==> src/rtl/pipeline_ctrl_if.sv <==
// rtl/pipeline_ctrl_if.sv - hazard/handshake bundle between the core datapath and pipeline_ctrl
interface pipeline_ctrl_if #(
    parameter int CNTW = 32
);
    logic            ihit;
    logic            dhit;
    logic [4:0]      rs_out_1;
    logic [4:0]      rt_out_1;
    logic [4:0]      wsel_out_2;
    logic            dREN_out_2;
    logic            dREN_out_3;
    logic            dWEN_out_3;
    logic            branch_out_3;
    logic            halt_out_4;

    logic            pc_en;
    logic            ifid_en;
    logic            idex_en;
    logic            exmem_en;
    logic            memwb_en;
    logic            ifid_flush;
    logic            idex_flush;
    logic            exmem_flush;
    logic            halt;
    logic [CNTW-1:0] stall_cnt;
    logic [CNTW-1:0] flush_cnt;

    // Core datapath side: reports pipeline conditions, consumes enables.
    modport master (
        output ihit, dhit, rs_out_1, rt_out_1, wsel_out_2, dREN_out_2,
               dREN_out_3, dWEN_out_3, branch_out_3, halt_out_4,
        input  pc_en, ifid_en, idex_en, exmem_en, memwb_en,
               ifid_flush, idex_flush, exmem_flush, halt, stall_cnt, flush_cnt
    );

    // Controller side.
    modport slave (
        input  ihit, dhit, rs_out_1, rt_out_1, wsel_out_2, dREN_out_2,
               dREN_out_3, dWEN_out_3, branch_out_3, halt_out_4,
        output pc_en, ifid_en, idex_en, exmem_en, memwb_en,
               ifid_flush, idex_flush, exmem_flush, halt, stall_cnt, flush_cnt
    );
endinterface

==> src/rtl/pipeline_ctrl.sv <==
// rtl/pipeline_ctrl.sv - 5-stage pipeline stall/flush sequencer with halt flag and perf counters
module pipeline_ctrl #(
    parameter int CPUID = 0,
    parameter int CNTW  = 32
) (
    input  logic              CLK,
    input  logic              nRST,
    pipeline_ctrl_if.slave    bus
);
    if (CNTW < 1 || CPUID < 0) begin : g_bad_params
        $error("pipeline_ctrl: invalid parameters");
    end

    typedef enum logic [1:0] {
        RUN    = 2'd0,
        DWAIT  = 2'd1,
        HALTED = 2'd2
    } state_t;

    // Control word: {pc, ifid, idex, exmem, memwb enables, ifid, idex, exmem flushes}
    localparam logic [7:0] CTL_FREEZE = 8'b00000_000;
    localparam logic [7:0] CTL_BRANCH = 8'b11111_111;
    localparam logic [7:0] CTL_LDUSE  = 8'b00111_010;
    localparam logic [7:0] CTL_IMISS  = 8'b01111_100;
    localparam logic [7:0] CTL_NORMAL = 8'b11111_000;
    localparam logic [CNTW-1:0] ONE   = {{(CNTW-1){1'b0}}, 1'b1};

    state_t          state;
    logic            halt_q;
    logic [CNTW-1:0] stall_q;
    logic [CNTW-1:0] flush_q;

    logic            mem_req;
    logic            mem_ok;
    logic            load_use;
    logic            do_flush;
    logic [7:0]      ctl;

    always_comb begin
        mem_req  = bus.dREN_out_3 | bus.dWEN_out_3;
        mem_ok   = !mem_req | bus.dhit;
        load_use = bus.dREN_out_2 && (bus.wsel_out_2 != 5'd0) &&
                   ((bus.wsel_out_2 == bus.rs_out_1) || (bus.wsel_out_2 == bus.rt_out_1));
        ctl      = CTL_FREEZE;
        do_flush = 1'b0;
        if (state != HALTED) begin
            if (!mem_ok) begin
                ctl = CTL_FREEZE;
            end else if (bus.branch_out_3) begin
                ctl      = CTL_BRANCH;
                do_flush = 1'b1;
            end else if (load_use) begin
                ctl = CTL_LDUSE;
            end else if (!bus.ihit) begin
                ctl = CTL_IMISS;
            end else begin
                ctl = CTL_NORMAL;
            end
        end
    end

    // Reset gates the enables directly so latches hold even before the first edge.
    assign bus.pc_en       = ctl[7] & nRST;
    assign bus.ifid_en     = ctl[6] & nRST;
    assign bus.idex_en     = ctl[5] & nRST;
    assign bus.exmem_en    = ctl[4] & nRST;
    assign bus.memwb_en    = ctl[3] & nRST;
    assign bus.ifid_flush  = ctl[2] & nRST;
    assign bus.idex_flush  = ctl[1] & nRST;
    assign bus.exmem_flush = ctl[0] & nRST;
    assign bus.halt        = halt_q;
    assign bus.stall_cnt   = stall_q;
    assign bus.flush_cnt   = flush_q;

    always_ff @(posedge CLK or negedge nRST) begin
        if (!nRST) begin
            state   <= RUN;
            halt_q  <= 1'b0;
            stall_q <= '0;
            flush_q <= '0;
        end else begin
            case (state)
                RUN: begin
                    if (bus.halt_out_4 && mem_ok) begin
                        state  <= HALTED;
                        halt_q <= 1'b1;
                    end else if (mem_req && !bus.dhit) begin
                        state <= DWAIT;
                    end
                end
                DWAIT: begin
                    if (bus.halt_out_4 && mem_ok) begin
                        state  <= HALTED;
                        halt_q <= 1'b1;
                    end else if (bus.dhit) begin
                        state <= RUN;
                    end
                end
                HALTED: begin
                    state  <= HALTED;
                    halt_q <= 1'b1;
                end
                default: begin
                    state <= RUN;
                end
            endcase

            if (state != HALTED) begin
                if (!ctl[7]) begin
                    stall_q <= stall_q + ONE;
                end
                if (do_flush) begin
                    flush_q <= flush_q + ONE;
                end
            end
        end
    end
endmodule

==> src/flat_wrapper.sv <==
// flat-port wrapper written by rule: the top's interface ports become plain ports
module pipeline_ctrl_flat 
#(
    parameter int CPUID = 0,
    parameter int CNTW  = 32
)
  (CLK, nRST, bus_ihit, bus_dhit, bus_rs_out_1, bus_rt_out_1, bus_wsel_out_2, bus_dREN_out_2, bus_dREN_out_3, bus_dWEN_out_3, bus_branch_out_3, bus_halt_out_4, bus_pc_en, bus_ifid_en, bus_idex_en, bus_exmem_en, bus_memwb_en, bus_ifid_flush, bus_idex_flush, bus_exmem_flush, bus_halt, bus_stall_cnt, bus_flush_cnt);
  pipeline_ctrl_if #(.CNTW(CNTW)) bus_i ();
  input  logic CLK;
  input  logic nRST;
  input wire logic [$bits(bus_i.ihit)-1:0] bus_ihit;
  input wire logic [$bits(bus_i.dhit)-1:0] bus_dhit;
  input wire logic [$bits(bus_i.rs_out_1)-1:0] bus_rs_out_1;
  input wire logic [$bits(bus_i.rt_out_1)-1:0] bus_rt_out_1;
  input wire logic [$bits(bus_i.wsel_out_2)-1:0] bus_wsel_out_2;
  input wire logic [$bits(bus_i.dREN_out_2)-1:0] bus_dREN_out_2;
  input wire logic [$bits(bus_i.dREN_out_3)-1:0] bus_dREN_out_3;
  input wire logic [$bits(bus_i.dWEN_out_3)-1:0] bus_dWEN_out_3;
  input wire logic [$bits(bus_i.branch_out_3)-1:0] bus_branch_out_3;
  input wire logic [$bits(bus_i.halt_out_4)-1:0] bus_halt_out_4;
  output wire logic [$bits(bus_i.pc_en)-1:0] bus_pc_en;
  output wire logic [$bits(bus_i.ifid_en)-1:0] bus_ifid_en;
  output wire logic [$bits(bus_i.idex_en)-1:0] bus_idex_en;
  output wire logic [$bits(bus_i.exmem_en)-1:0] bus_exmem_en;
  output wire logic [$bits(bus_i.memwb_en)-1:0] bus_memwb_en;
  output wire logic [$bits(bus_i.ifid_flush)-1:0] bus_ifid_flush;
  output wire logic [$bits(bus_i.idex_flush)-1:0] bus_idex_flush;
  output wire logic [$bits(bus_i.exmem_flush)-1:0] bus_exmem_flush;
  output wire logic [$bits(bus_i.halt)-1:0] bus_halt;
  output wire logic [$bits(bus_i.stall_cnt)-1:0] bus_stall_cnt;
  output wire logic [$bits(bus_i.flush_cnt)-1:0] bus_flush_cnt;
  assign bus_i.ihit = bus_ihit;
  assign bus_i.dhit = bus_dhit;
  assign bus_i.rs_out_1 = bus_rs_out_1;
  assign bus_i.rt_out_1 = bus_rt_out_1;
  assign bus_i.wsel_out_2 = bus_wsel_out_2;
  assign bus_i.dREN_out_2 = bus_dREN_out_2;
  assign bus_i.dREN_out_3 = bus_dREN_out_3;
  assign bus_i.dWEN_out_3 = bus_dWEN_out_3;
  assign bus_i.branch_out_3 = bus_branch_out_3;
  assign bus_i.halt_out_4 = bus_halt_out_4;
  assign bus_pc_en = bus_i.pc_en;
  assign bus_ifid_en = bus_i.ifid_en;
  assign bus_idex_en = bus_i.idex_en;
  assign bus_exmem_en = bus_i.exmem_en;
  assign bus_memwb_en = bus_i.memwb_en;
  assign bus_ifid_flush = bus_i.ifid_flush;
  assign bus_idex_flush = bus_i.idex_flush;
  assign bus_exmem_flush = bus_i.exmem_flush;
  assign bus_halt = bus_i.halt;
  assign bus_stall_cnt = bus_i.stall_cnt;
  assign bus_flush_cnt = bus_i.flush_cnt;
  pipeline_ctrl #(.CPUID(CPUID), .CNTW(CNTW)) u_core (.CLK(CLK), .nRST(nRST), .bus(bus_i));
endmodule
==> config.mk <==
export PLATFORM = asap7
export DESIGN_NAME = pipeline_ctrl_flat
export DESIGN_NICKNAME = d
export VERILOG_FILES = /design/src/rtl/pipeline_ctrl_if.sv /design/src/rtl/pipeline_ctrl.sv /design/src/flat_wrapper.sv
export SDC_FILE = /design/constraint.sdc
export NUM_CORES = 1
export LEC_CHECK = 0
export BUFFER_PORTS_ARGS = -buffer_cell BUFx4_ASAP7_75t_R
export CORE_MARGIN = 1.5
export CORE_UTILIZATION = 40
export CORNER = BC
export DETAILED_ROUTE_END_ITERATION = 16
export GPL_TIMING_DRIVEN = 0
export PLACE_DENSITY = 0.75
export SYNTH_ARGS = -nofsm -noshare
export SYNTH_HDL_FRONTEND = slang
export SYNTH_SLANG_ARGS = --single-unit
==> constraint.sdc <==
# times in ps, capacitances in fF
create_clock -name CLK -period 374 [get_ports CLK]
set_input_delay 74.8 -clock CLK [delete_from_list [all_inputs] [get_ports CLK]]
set_output_delay 74.8 -clock CLK [all_outputs]
set_load 1 [all_outputs]
Word-level counts from Yosys, hierarchy flattened

Index checks and enable logic that the tools add are counted.
Widths: inputs -> output; s select.

Muxes and demuxes: 15
Add/subtract/negate cells: 2
Bitwise operators: 11
Equality and inequality tests: 8
Reductions and logical operators: 15

Operators by type and width:

| cell                  | count |
|---|---|
| $add 32x1->32 const B | 2 |
| $mux 8                | 5 |
| $eq 5x5->1            | 2 |
| $and 1x1->1           | 8 |
| $mux 2                | 4 |
| $reduce_and 2->1      | 4 |
| $pmux 2 s3            | 1 |
| $reduce_bool 5->1     | 1 |
| $logic_and 1x1->1     | 4 |
| $mux 1                | 4 |
| $ne 3x1->1 const B    | 1 |
| $ne 3x2->1 const B    | 1 |
| $eq 2x1->1 const B    | 1 |
| $eq 2x2->1 const B    | 1 |
| $logic_not 1->1       | 2 |
| $logic_not 2->1       | 1 |
| $ne 2x1->1 const B    | 1 |
| $ne 2x2->1 const B    | 1 |
| $or 1x1->1            | 2 |
| $pmux 1 s2            | 1 |
| $reduce_bool 2->1     | 1 |
| $reduce_or 2->1       | 1 |
| $logic_or 1x1->1      | 1 |
| $not 1->1             | 1 |

Register bits: 67
Logic and storage cells: 55

Depth between registers and ports, before layout

Gate-level depths: netlist of the first run.

Word-level depth: 9
Depth in mapped cells: 8

Worst setup path after synthesis of the first run

No wires, ideal clock.

Path kind: input port to flip-flop
From: input port bus_dWEN_out_3
To: register u_core.flush_q[25], in the netlist u_core.bus.flush_cnt[25]
Arrival time: 261.2 ps
Data required time: 358.8 ps
Cell stages on the path: 8
Path slack: 97.6 ps
Path buffers: 2
Cell sequence: OR2x6 > AO221x1 > BUFx6f > OR3x2 > OR5x1 > BUFx6f > OR5x1 > XNOR2x1

Longest elaborated chain between the ends: 6

RTL lines:

| item                       | line                 | source |
|---|---|---|
| start: declaration         | flat_wrapper.sv:18   | `input wire logic [$bits(bus_i.dWEN_out_3)-1:0] bus_dWEN_out_3;` |
| $or 1x1->1                 | pipeline_ctrl.sv:40  | `mem_req = bus.dREN_out_3 \| bus.dWEN_out_3;` |
| $logic_not 1->1            | pipeline_ctrl.sv:41  | `mem_ok = !mem_req \| bus.dhit;` |
| $or 1x1->1                 | pipeline_ctrl.sv:41  |  |
| $mux 1                     | pipeline_ctrl.sv:47  | `if (!mem_ok) begin` |
| $mux 1                     | pipeline_ctrl.sv:46  | `if (state != HALTED) begin` |
| $reduce_and 2->1 (no line) | -                    |  |
| end signal: assignment     | pipeline_ctrl.sv:113 | `flush_q <= flush_q + ONE;` |
| end: declaration           | pipeline_ctrl.sv:31  | `logic [CNTW-1:0] flush_q;` |

No other way between the ends.
A chain may end at the register's enable or synchronous reset.

Final worst setup path of the first run

From: input port nRST
To: output port bus_ifid_flush

Longest elaborated chain between the ends: 1

RTL lines:

| item               | line                | source |
|---|---|---|
| start: declaration | flat_wrapper.sv:10  | `input logic nRST;` |
| $and 1x1->1        | pipeline_ctrl.sv:68 | `assign bus.ifid_flush = ctl[2] & nRST;` |
| end: declaration   | flat_wrapper.sv:26  | `output wire logic [$bits(bus_i.ifid_flush)-1:0] bus_ifid_flush;` |

No other way between the ends.

==> impl_metrics.csv, run 1 <==
group,metric,value,unit
critical_path,crit_path_max_fanout,70,
global_routing,first_global_vias,3556,
timing,slew_violations,0,
cts,cts.path.max_buffers,2,
yosys,ys_warn_count,1,
cts,clkSlewWorstSetupHoldPaths,15,ps
cts,cts_root_buf,"BUFx4",
yosys,synth_top_area_share,0.480,
cts,clock-sinks,67,
yosys,synthArstFlopShare,1.00,
outcome,status,"finished, final reports clean",
min_path,min_from,"u_core.bus.stall_cnt[28]",
min_path,hp-class,"reg2reg",
timing,fin_worst_skew,2.82,ps
timing,rsz0062_at_grt,"false",
critical_path,criticalPathCategory,"in2out",
timing,hold_violations,0,
yosys,syn_inst,347,
yosys,synth.avg_cell_area,0.153,um^2
detailed_routing,detail-route-antenna-nets,0,
floorplanning,dieArea,210,um^2
cts,cts_hold_buf,0,
yosys,synth_seq_area_share,0.480,
layout,multi_input_area,23.3,um^2
pwr,power_density,6930,nW/um^2
yosys,yosysMostFrequentCell,"INVx1",
pwr,finalPower,0.483,mW
floorplanning,start_util,0.408,
critical_path,cp.required,299,ps
cts,cts_tree,"built",
cts,cts_resized,0,
timing,hold_ws,42.7,ps
detailed_routing,route.vias.total,3740,
critical_path,r2r_start,"u_core.bus.stall_cnt[1]",
global_routing,grt_pass1_wl,1.75,mm
cts,clk_latency,47,ps
yosys,synthesis.area,52.9,um^2
layout,regArea,25.4,um^2
critical_path,crit_path_start,"nRST",
layout,nets,544,
layout,final_cells,608,
pwr,p_leak,41.4,nW
timing,setup_slack,57.9,ps
detailed_routing,first_iter_violations,96,
critical_path,cp.arrival,241,ps
timing,layout_min_cycle_time,316,ps
detailed_routing,drcViolationCount,0,
global_routing,grt_max_degree,71,
place,dp_slack,64.0,ps
pwr,ir_drop,3.03,mV
detailed_routing,routed_wl,1.10,mm
floorplanning,die_width,14.5,um
cts,htreeDepth,3,
layout,drive_gt1_frac,0.384,
timing,worst_slew_pin_slew,151,ps
yosys,synth_cell_types,31,
timing,max_freq,3.16,GHz
flow_run,max_cap_viol_count,0,
detailed_routing,drt-pass1-iter-count,2,
layout,n_antenna_cell,0,
timing,tns,0,ps
floorplanning,row_count,42,
floorplanning,core,130,um^2
critical_path,end_kind,"output pin",
yosys,synthFlopType,"DFFASRHQNx1",
place,place_hpwl,860,um
place,io_buffers,96,
global_routing,grt_overflow,0,
cts,cts_setup_buffers,0,
place,place_congestion,0.539,
yosys,synth_area_leaders,"DFFASRHQNx1 48%, XNOR2x2 16%, INVx1 6.1%, OR3x1 4.6%, OR4x1 4.4%",
layout,fillCellCount,623,
timing,relSlewSlack,0.529,
critical_path,crit_path_start_kind,"input port",
detailed_routing,wl_per_cell,1.80,um
global_routing,grt_use_total,0.0651,
floorplanning,io_pins,97,
yosys,synth-seq-cells,67,
place,dpl.cell_count,593,
cts,cts_inserted_buffers,9,
floorplanning,dieHeight,14.5,um
yosys,yosys.area.top_type,"DFFASRHQNx1",
yosys,ys_top_cells_by_count,"74 x INVx1, 67 x DFFASRHQNx1, 54 x XNOR2x2, 28 x OR3x1, 23 x OR4x1",
timing,setup_viol,0,
layout,area_growth,31.8,%
timing,period_share,0.845,
detailed_routing,post_drt_via_cell_ratio,6.15,
[kinds of logic (layout without fill, tap and decap cells)]
group                     count (synthesis)  in the layout  synth area share
other                                     1             67          0.000826
xor gates and xnor gates                 60             60             0.183
DFF                                      67             67             0.480
and+or+nand+nor                         108            108             0.198
AOI/OAI and AO/OA                        26             26            0.0595
buffers and inverters                    85            196            0.0788
[per-stage QoR]
| step | util | instance area (um^2) |
|---|---|---|
| 5_1_grt | 0.538 | 69.8 |
| 3_5_place_dp | 0.524 | 68.1 |
| 4_1_cts | 0.538 | 69.8 |
| 6_report | 0.538 | 69.8 |
| 3_3_place_gp | 0.524 | 68.1 |
| 2_1_floorplan | - | 55.8 |
[flip-flops by register name, summed over array words and instances (netlist names)]
register	count
u_core.bus.flush_cnt	32
u_core.bus.halt	1
u_core.bus.stall_cnt	32
u_core.state	2
[metal layers]
metal / wire (um) / GRT usage / vias up
M7: 0 / 0 / -
M6: 0 / 0 / 0
M5: 35 / 0.0214 / 0
M4: 136 / 0.0404 / 51
M3: 530 / 0.128 / 269
M2: 393 / 0.131 / 2030
M1: - / - / 1390
[cell usage in the layout, fill, tap and decap left out, types with 3 or more instances in the layout]
cell           n
OR5x1         11
TIEHIx1       67
NAND2x1        7
INVx1         74
DFFASRHQNx1   67
BUFx2         10
OA21x2         6
OR4x1         23
XNOR2x2       54
AND5x1         3
AND2x2         9
XNOR2x1        6
AND3x1         5
OR2x2          6
OAI21x1        4
OR3x1         28
AOI21x1        5
NOR2x1        11
BUFx4        105
[area by class of cell]
| class | instances | share of cell area |
|---|---|---|
| tie cells | 67 | 0.0420 |
| plain buffers | 10 | 0.0125 |
| well taps | 84 | 0.0351 |
| clock buffers | 14 | 0.0236 |
| flip-flops and latches | 67 | 0.364 |
| inverters | 75 | 0.0472 |
| multi-input cells | 194 | 0.334 |
| clock inverters | 1 | 0.00104 |
| repair buffers | 96 | 0.140 |
[worst max-delay path, cell delays in order]
cell    delay, ps
BUFx4          40
AND2x2         45
AND2x2         19
OA21x2         12
BUFx4          18
[path summary, 6_finish.rpt]
check	slack, ps	end	depth (start not counted)
max	58	bus_ifid_flush	5
min	43	u_core.bus.stall_cnt[28]	1
max reg2reg	108	u_core.bus.stall_cnt[17]	6
min reg2reg	43	u_core.bus.stall_cnt[28]	1
max in group asynchronous	288	u_core.bus.flush_cnt[6]	1
min in group asynchronous	46	u_core.bus.stall_cnt[27]	1
[power by group]
group | internal, mW | switching [mW]
logic | 0.0383 | 0.0294
clock network | 0.107 | 0.0936
registers | 0.206 | 0.00856
(Power assumes the default switching activity.)
==> run 2, diff against run 1 <==
- PLACE_DENSITY: 0.75 -> 0.78
- clock period: 374 -> 250 ps (I/O delays scaled with it)
==> run 2 against run 1 <==
Routed wire length is 1.2% higher. Combinational power up 52%. Utilization grew 0.97 points. Total power rose by 50%. Die area did not move.
==> impl_metrics.csv, run 2 (same netlist as run 1, synthesis figures left out) <==
group,metric,value,unit
critical_path,crit_path_start,"bus_wsel_out_2[1]",
timing,relSlewSlack,0.630,
flow_run,max_cap_viol_count,0,
layout,final_cells,620,
floorplanning,die_width,14.5,um
cts,clk_latency,46,ps
critical_path,ff2ff_path_depth,7,
layout,final_common_cell,"BUFx4",
timing,period_share,0.979,
detailed_routing,wl_per_cell,1.79,um
place,place_congestion,0.552,
cts,cts_root_buf,"BUFx4",
outcome,status,"finished, final reports clean",
timing,hold_violations,0,
pwr,power_density,10200,nW/um^2
detailed_routing,first_iter_violations,41,
critical_path,cpPeakStageDelay,27,ps
floorplanning,start_util,0.408,
timing,rsz0062_at_grt,"false",
timing,slew_violations,0,
critical_path,r2r_start,"u_core.bus.flush_cnt[8]",
floorplanning,row_count,42,
place,dpl.cell_count,593,
global_routing,first_global_vias,3605,
floorplanning,io_pins,97,
cts,clock-sinks,67,
global_routing,grt_max_degree,71,
layout,area_growth,34.2,%
place,io_buffers,96,
detailed_routing,post_drt_via_cell_ratio,6.03,
critical_path,cp_num_buf_inv,2,
cts,clkSlewWorstSetupHoldPaths,15,ps
critical_path,crit_path_max_fanout,4,
floorplanning,core,130,um^2
layout,n_antenna_cell,0,
timing,max_freq,4.08,GHz
floorplanning,dieHeight,14.5,um
layout,nets,556,
critical_path,crit_path_start_kind,"input port",
cts,cts_inserted_buffers,9,
critical_path,criticalPathCategory,"in2out",
critical_path,cp_top_family,"simple AND/OR/NAND/NOR gates",
detailed_routing,routed_wl,1.11,mm
timing,layout_min_cycle_time,245,ps
place,place_area,68.1,um^2
detailed_routing,drcViolationCount,0,
critical_path,cp.required,200,ps
floorplanning,dieArea,210,um^2
global_routing,grt_use_total,0.0644,
timing,setup_viol,0,
timing,fin_worst_skew,2.98,ps
pwr,p_leak,43.3,nW
critical_path,cp_cell_sequence,"BUFx4, XNOR2x2, AND5x1, OA211x2, NAND2x1, AND2x2, OA21x2, BUFx4f",
timing,worst_slew_pin_slew,118,ps
critical_path,reg2reg_setup_slack,5,ps
place,place_hpwl,862,um
detailed_routing,detail-route-antenna-nets,0,
layout,fillCellCount,638,
cts,cts_tree,"built",
cts,htreeDepth,3,
timing,tns,0,ps
global_routing,grt_pass1_wl,1.76,mm
critical_path,crit_slowest_cell,"OA211x2",
critical_path,cp.arrival,195,ps
layout,layout_common_cells,"103 x BUFx4, 74 x INVx1, 67 x DFFASRHQNx1, 67 x TIEHIx1, 54 x XNOR2x2",
min_path,hp-class,"in2async",
pwr,ir_drop,3.35,mV
detailed_routing,drt-pass1-iter-count,3,
detailed_routing,route.vias.total,3738,
layout,drive_gt1_frac,0.401,
global_routing,grt_overflow,0,
critical_path,reg2reg_to,"u_core.bus.flush_cnt[25]",
cts,cts.path.max_buffers,2,
critical_path,end_kind,"output pin",
layout,final_area,71.0,um^2
[run 2: cell types whose count changed in the layout (fill, tap and decap cells not counted), sizes merged]
| cell | before | now |
|---|---|---|
| BUF | 120 | 132 |
[run 2: how the worst max path moves through the flow]
stage | cells past startpoint | slack (ps) | to
floorplan | 8 | -2 | u_core.bus.flush_cnt[25]
global placement | 9 | -27 | u_core.bus.flush_cnt[25]
detailed placement | 9 | -28 | u_core.bus.flush_cnt[25]
CTS | 6 | -2 | u_core.bus.stall_cnt[17]
global route | 7 | 0.5 | u_core.bus.flush_cnt[25]
finish | 8 | 5 | bus_ifid_flush
[run 2: routing by layer]
metal,up-vias,GRT usage,routed length [um]
M7,-,0,0
M6,0,0,0
M5,0,0.0249,46
M4,59,0.0338,114
M3,224,0.129,543
M2,2041,0.128,404
M1,1414,-,-
[run 2: power by group]
part           leakage, nW  internal [mW]  switching, mW
Clock                 1.35          0.160          0.139
Sequential            7.76          0.308         0.0127
Combinational         34.2         0.0585         0.0446
Total                 43.3          0.527          0.196
[run 2: timing repair]
item | 4_1_cts | 5_1_grt
pin swaps | 3 | 10
resized for setup | 2 | 6
hold buffers | 0 | 0
endpoints found under the setup margin | 18 | 11
setup buffers | 7 | 6
[run 2: area by class of cell]
type,count,area [um^2],share of cell area
well taps,84,2.45,0.0345
clock buffers,14,1.65,0.0232
multi-input cells,194,23.4,0.330
plain buffers,9,0.831,0.0117
clock inverters,1,0.0729,0.00103
repair buffers,109,11.0,0.154
tie cells,67,2.93,0.0413
inverters,75,3.30,0.0464
flip-flops and latches,67,25.4,0.358
[run 2: metrics by stage]
| step | total power, mW | worst slack (ps) | hold slack (ps) | utilization |
|---|---|---|---|---|
| 3_3_place_gp | 0.429 | -26.6 | 41.8 | 0.524 |
| 2_1_floorplan | 0.380 | -1.58 | 33.1 | - |
| 6_report | 0.723 | 5.15 | 13.2 | 0.547 |
| 3_5_place_dp | 0.431 | -28.1 | 42.6 | 0.524 |
| 5_1_grt | 0.747 | 0.451 | 13.6 | 0.547 |
| 4_1_cts | 0.726 | -1.89 | 22.5 | 0.542 |
==> run 3, diff against run 2 <==
- PLACE_DENSITY: 0.78 -> unset
- PLACE_DENSITY_LB_ADDON: unset -> 0.05
- clock period: 250 -> 261 ps (I/O delays scaled with it)
==> run 3 against run 2 <==
The run now ends with negative setup slack unresolved. First-iteration DRC count increased by 110%. Final cell count fell by 1.3%. Design area shrank 1.0%. Sequential share of layout area increased by 0.36 points. Highest routed layer unchanged.
==> impl_metrics.csv, run 3 (same netlist as run 1, synthesis figures left out) <==
group,metric,value,unit
global_routing,grt_overflow,0,
global_routing,first_global_vias,3544,
timing,relSlewSlack,0.518,
timing,hold_ws,22.5,ps
global_routing,grt_use_total,0.0626,
layout,fillCellCount,706,
layout,final_common_cell,"BUFx4",
cts,cts_root_buf,"BUFx4",
detailed_routing,wl_per_cell,1.72,um
timing,max_freq,3.63,GHz
cts,cts.path.max_buffers,2,
floorplanning,io_pins,97,
cts,clkSlewWorstSetupHoldPaths,16,ps
detailed_routing,route.vias.total,3710,
floorplanning,start_util,0.408,
timing,period_share,1.06,
pwr,ir_drop,3.25,mV
pwr,p_leak,42.2,nW
floorplanning,row_count,42,
timing,setup_viol,2,
flow_run,max_cap_viol_count,0,
global_routing,grt_pass1_wl,1.70,mm
detailed_routing,routed_wl,1.05,mm
timing,rsz0062_at_grt,"false",
cts,cts_tree,"built",
timing,worst_slew_pin_slew,154,ps
min_path,hp-class,"in2async",
timing,fin_worst_skew,2.97,ps
place,dp_slack,-18.3,ps
critical_path,cp_cell_sequence,"BUFx4, AND2x2, AND2x2, OA21x2, BUFx4",
place,io_buffers,96,
floorplanning,core,130,um^2
cts,cts_inserted_buffers,9,
critical_path,cpPeakStageDelay,44,ps
detailed_routing,drcViolationCount,0,
outcome,violations,"negative setup slack",
critical_path,cp.required,209,ps
critical_path,crit_path_max_fanout,70,
detailed_routing,first_iter_violations,86,
cts,clk_latency,46,ps
cts,cts_hold_buf,0,
layout,area_growth,32.9,%
detailed_routing,drt-pass1-iter-count,4,
critical_path,criticalPathCategory,"in2out",
layout,final_util,0.542,
cts,htreeDepth,3,
pwr,finalPower,0.699,mW
critical_path,end_kind,"output pin",
cts,clock-sinks,67,
layout,layout_common_cells,"105 x BUFx4, 74 x INVx1, 67 x DFFASRHQNx1, 67 x TIEHIx1, 54 x XNOR2x2",
outcome,status,"finished, violations left",
critical_path,cp.arrival,223,ps
timing,setup_slack,-14.5,ps
place,place_congestion,0.533,
place,place_hpwl,808,um
layout,n_antenna_cell,0,
critical_path,crit_slowest_cell,"BUFx4",
layout,nets,549,
layout,drive_gt1_frac,0.390,
floorplanning,dieArea,210,um^2
timing,slew_violations,0,
detailed_routing,detail-route-antenna-nets,0,
pwr,power_density,9940,nW/um^2
critical_path,crit_path_start_kind,"input port",
timing,hold_violations,0,
floorplanning,die_width,14.5,um
timing,layout_min_cycle_time,275,ps
floorplanning,dieHeight,14.5,um
detailed_routing,post_drt_via_cell_ratio,6.06,
global_routing,grt_max_degree,71,
==> run 3: critical path: cells and delay by family <==
family / cells / cell delay, ps
buf+inv: 2 / 62
compound gates: 1 / 13
simple gates: 2 / 63
==> run 3: per-stage QoR <==
step | area, um^2 | setup TNS, ps | std cells
finish | 70.3 | -16.5 | 612
global route | 70.3 | 0 | 612
CTS | 69.8 | 0 | 607
detailed placement | 68.1 | -240 | 593
global placement | 68.1 | -227 | 593
floorplan | 55.8 | 0 | 413
==> run 3: report_power, final <==
group	internal (mW)	total, mW	switching [mW]
Combinational	0.0546	0.0963	0.0416
Sequential	0.295	0.308	0.0122
Clock	0.161	0.295	0.134
Total	0.511	0.699	0.188
==> run 3: path summary, 6_finish.rpt <==
kind,from,end,slack (ps),cells past startpoint
setup / recovery,nRST,bus_ifid_flush,-14,5
hold / removal,nRST,u_core.bus.flush_cnt[14],22,1
setup reg to reg,u_core.bus.stall_cnt[2],u_core.bus.stall_cnt[20],3,6
hold reg to reg,u_core.bus.flush_cnt[31],u_core.bus.flush_cnt[31],42,2
max in group asynchronous,nRST,u_core.bus.stall_cnt[16],193,1
min in group CLK,bus_halt_out_4,u_core.state[1],33,4
==> run 3: final cells by class <==
| cell class | count | area, um^2 | area share |
|---|---|---|---|
| Timing Repair Buffer | 102 | 10.3 | 0.147 |
| Sequential cell | 67 | 25.4 | 0.361 |
| Clock inverter | 1 | 0.0729 | 0.00104 |
| Clock buffer | 13 | 1.68 | 0.0238 |
| Tie cell | 67 | 2.93 | 0.0417 |
| Multi-Input combinational cell | 194 | 23.4 | 0.332 |
| Inverter | 75 | 3.30 | 0.0469 |
| Tap cell | 84 | 2.45 | 0.0348 |
| Buffer | 9 | 0.802 | 0.0114 |
==> run 3: what timing repair did <==
action | 4_1_cts | 5_1_grt
endpoints found under the setup margin | 3 | 7
setup buffers | 1 | 5
resized for setup | 0 | 1
==> run 3: layer usage <==
metal  GRT usage  vias to the layer above  wire (um)  part of all wire
M4        0.0315                       64         95             0.090
M7             0                        -          0                 0
M6             0                        0          0                 0
M1             -                     1400          -                 -
M2         0.134                     2034        417              0.40
M5        0.0240                        0         40             0.038
M3         0.118                      212        497              0.47
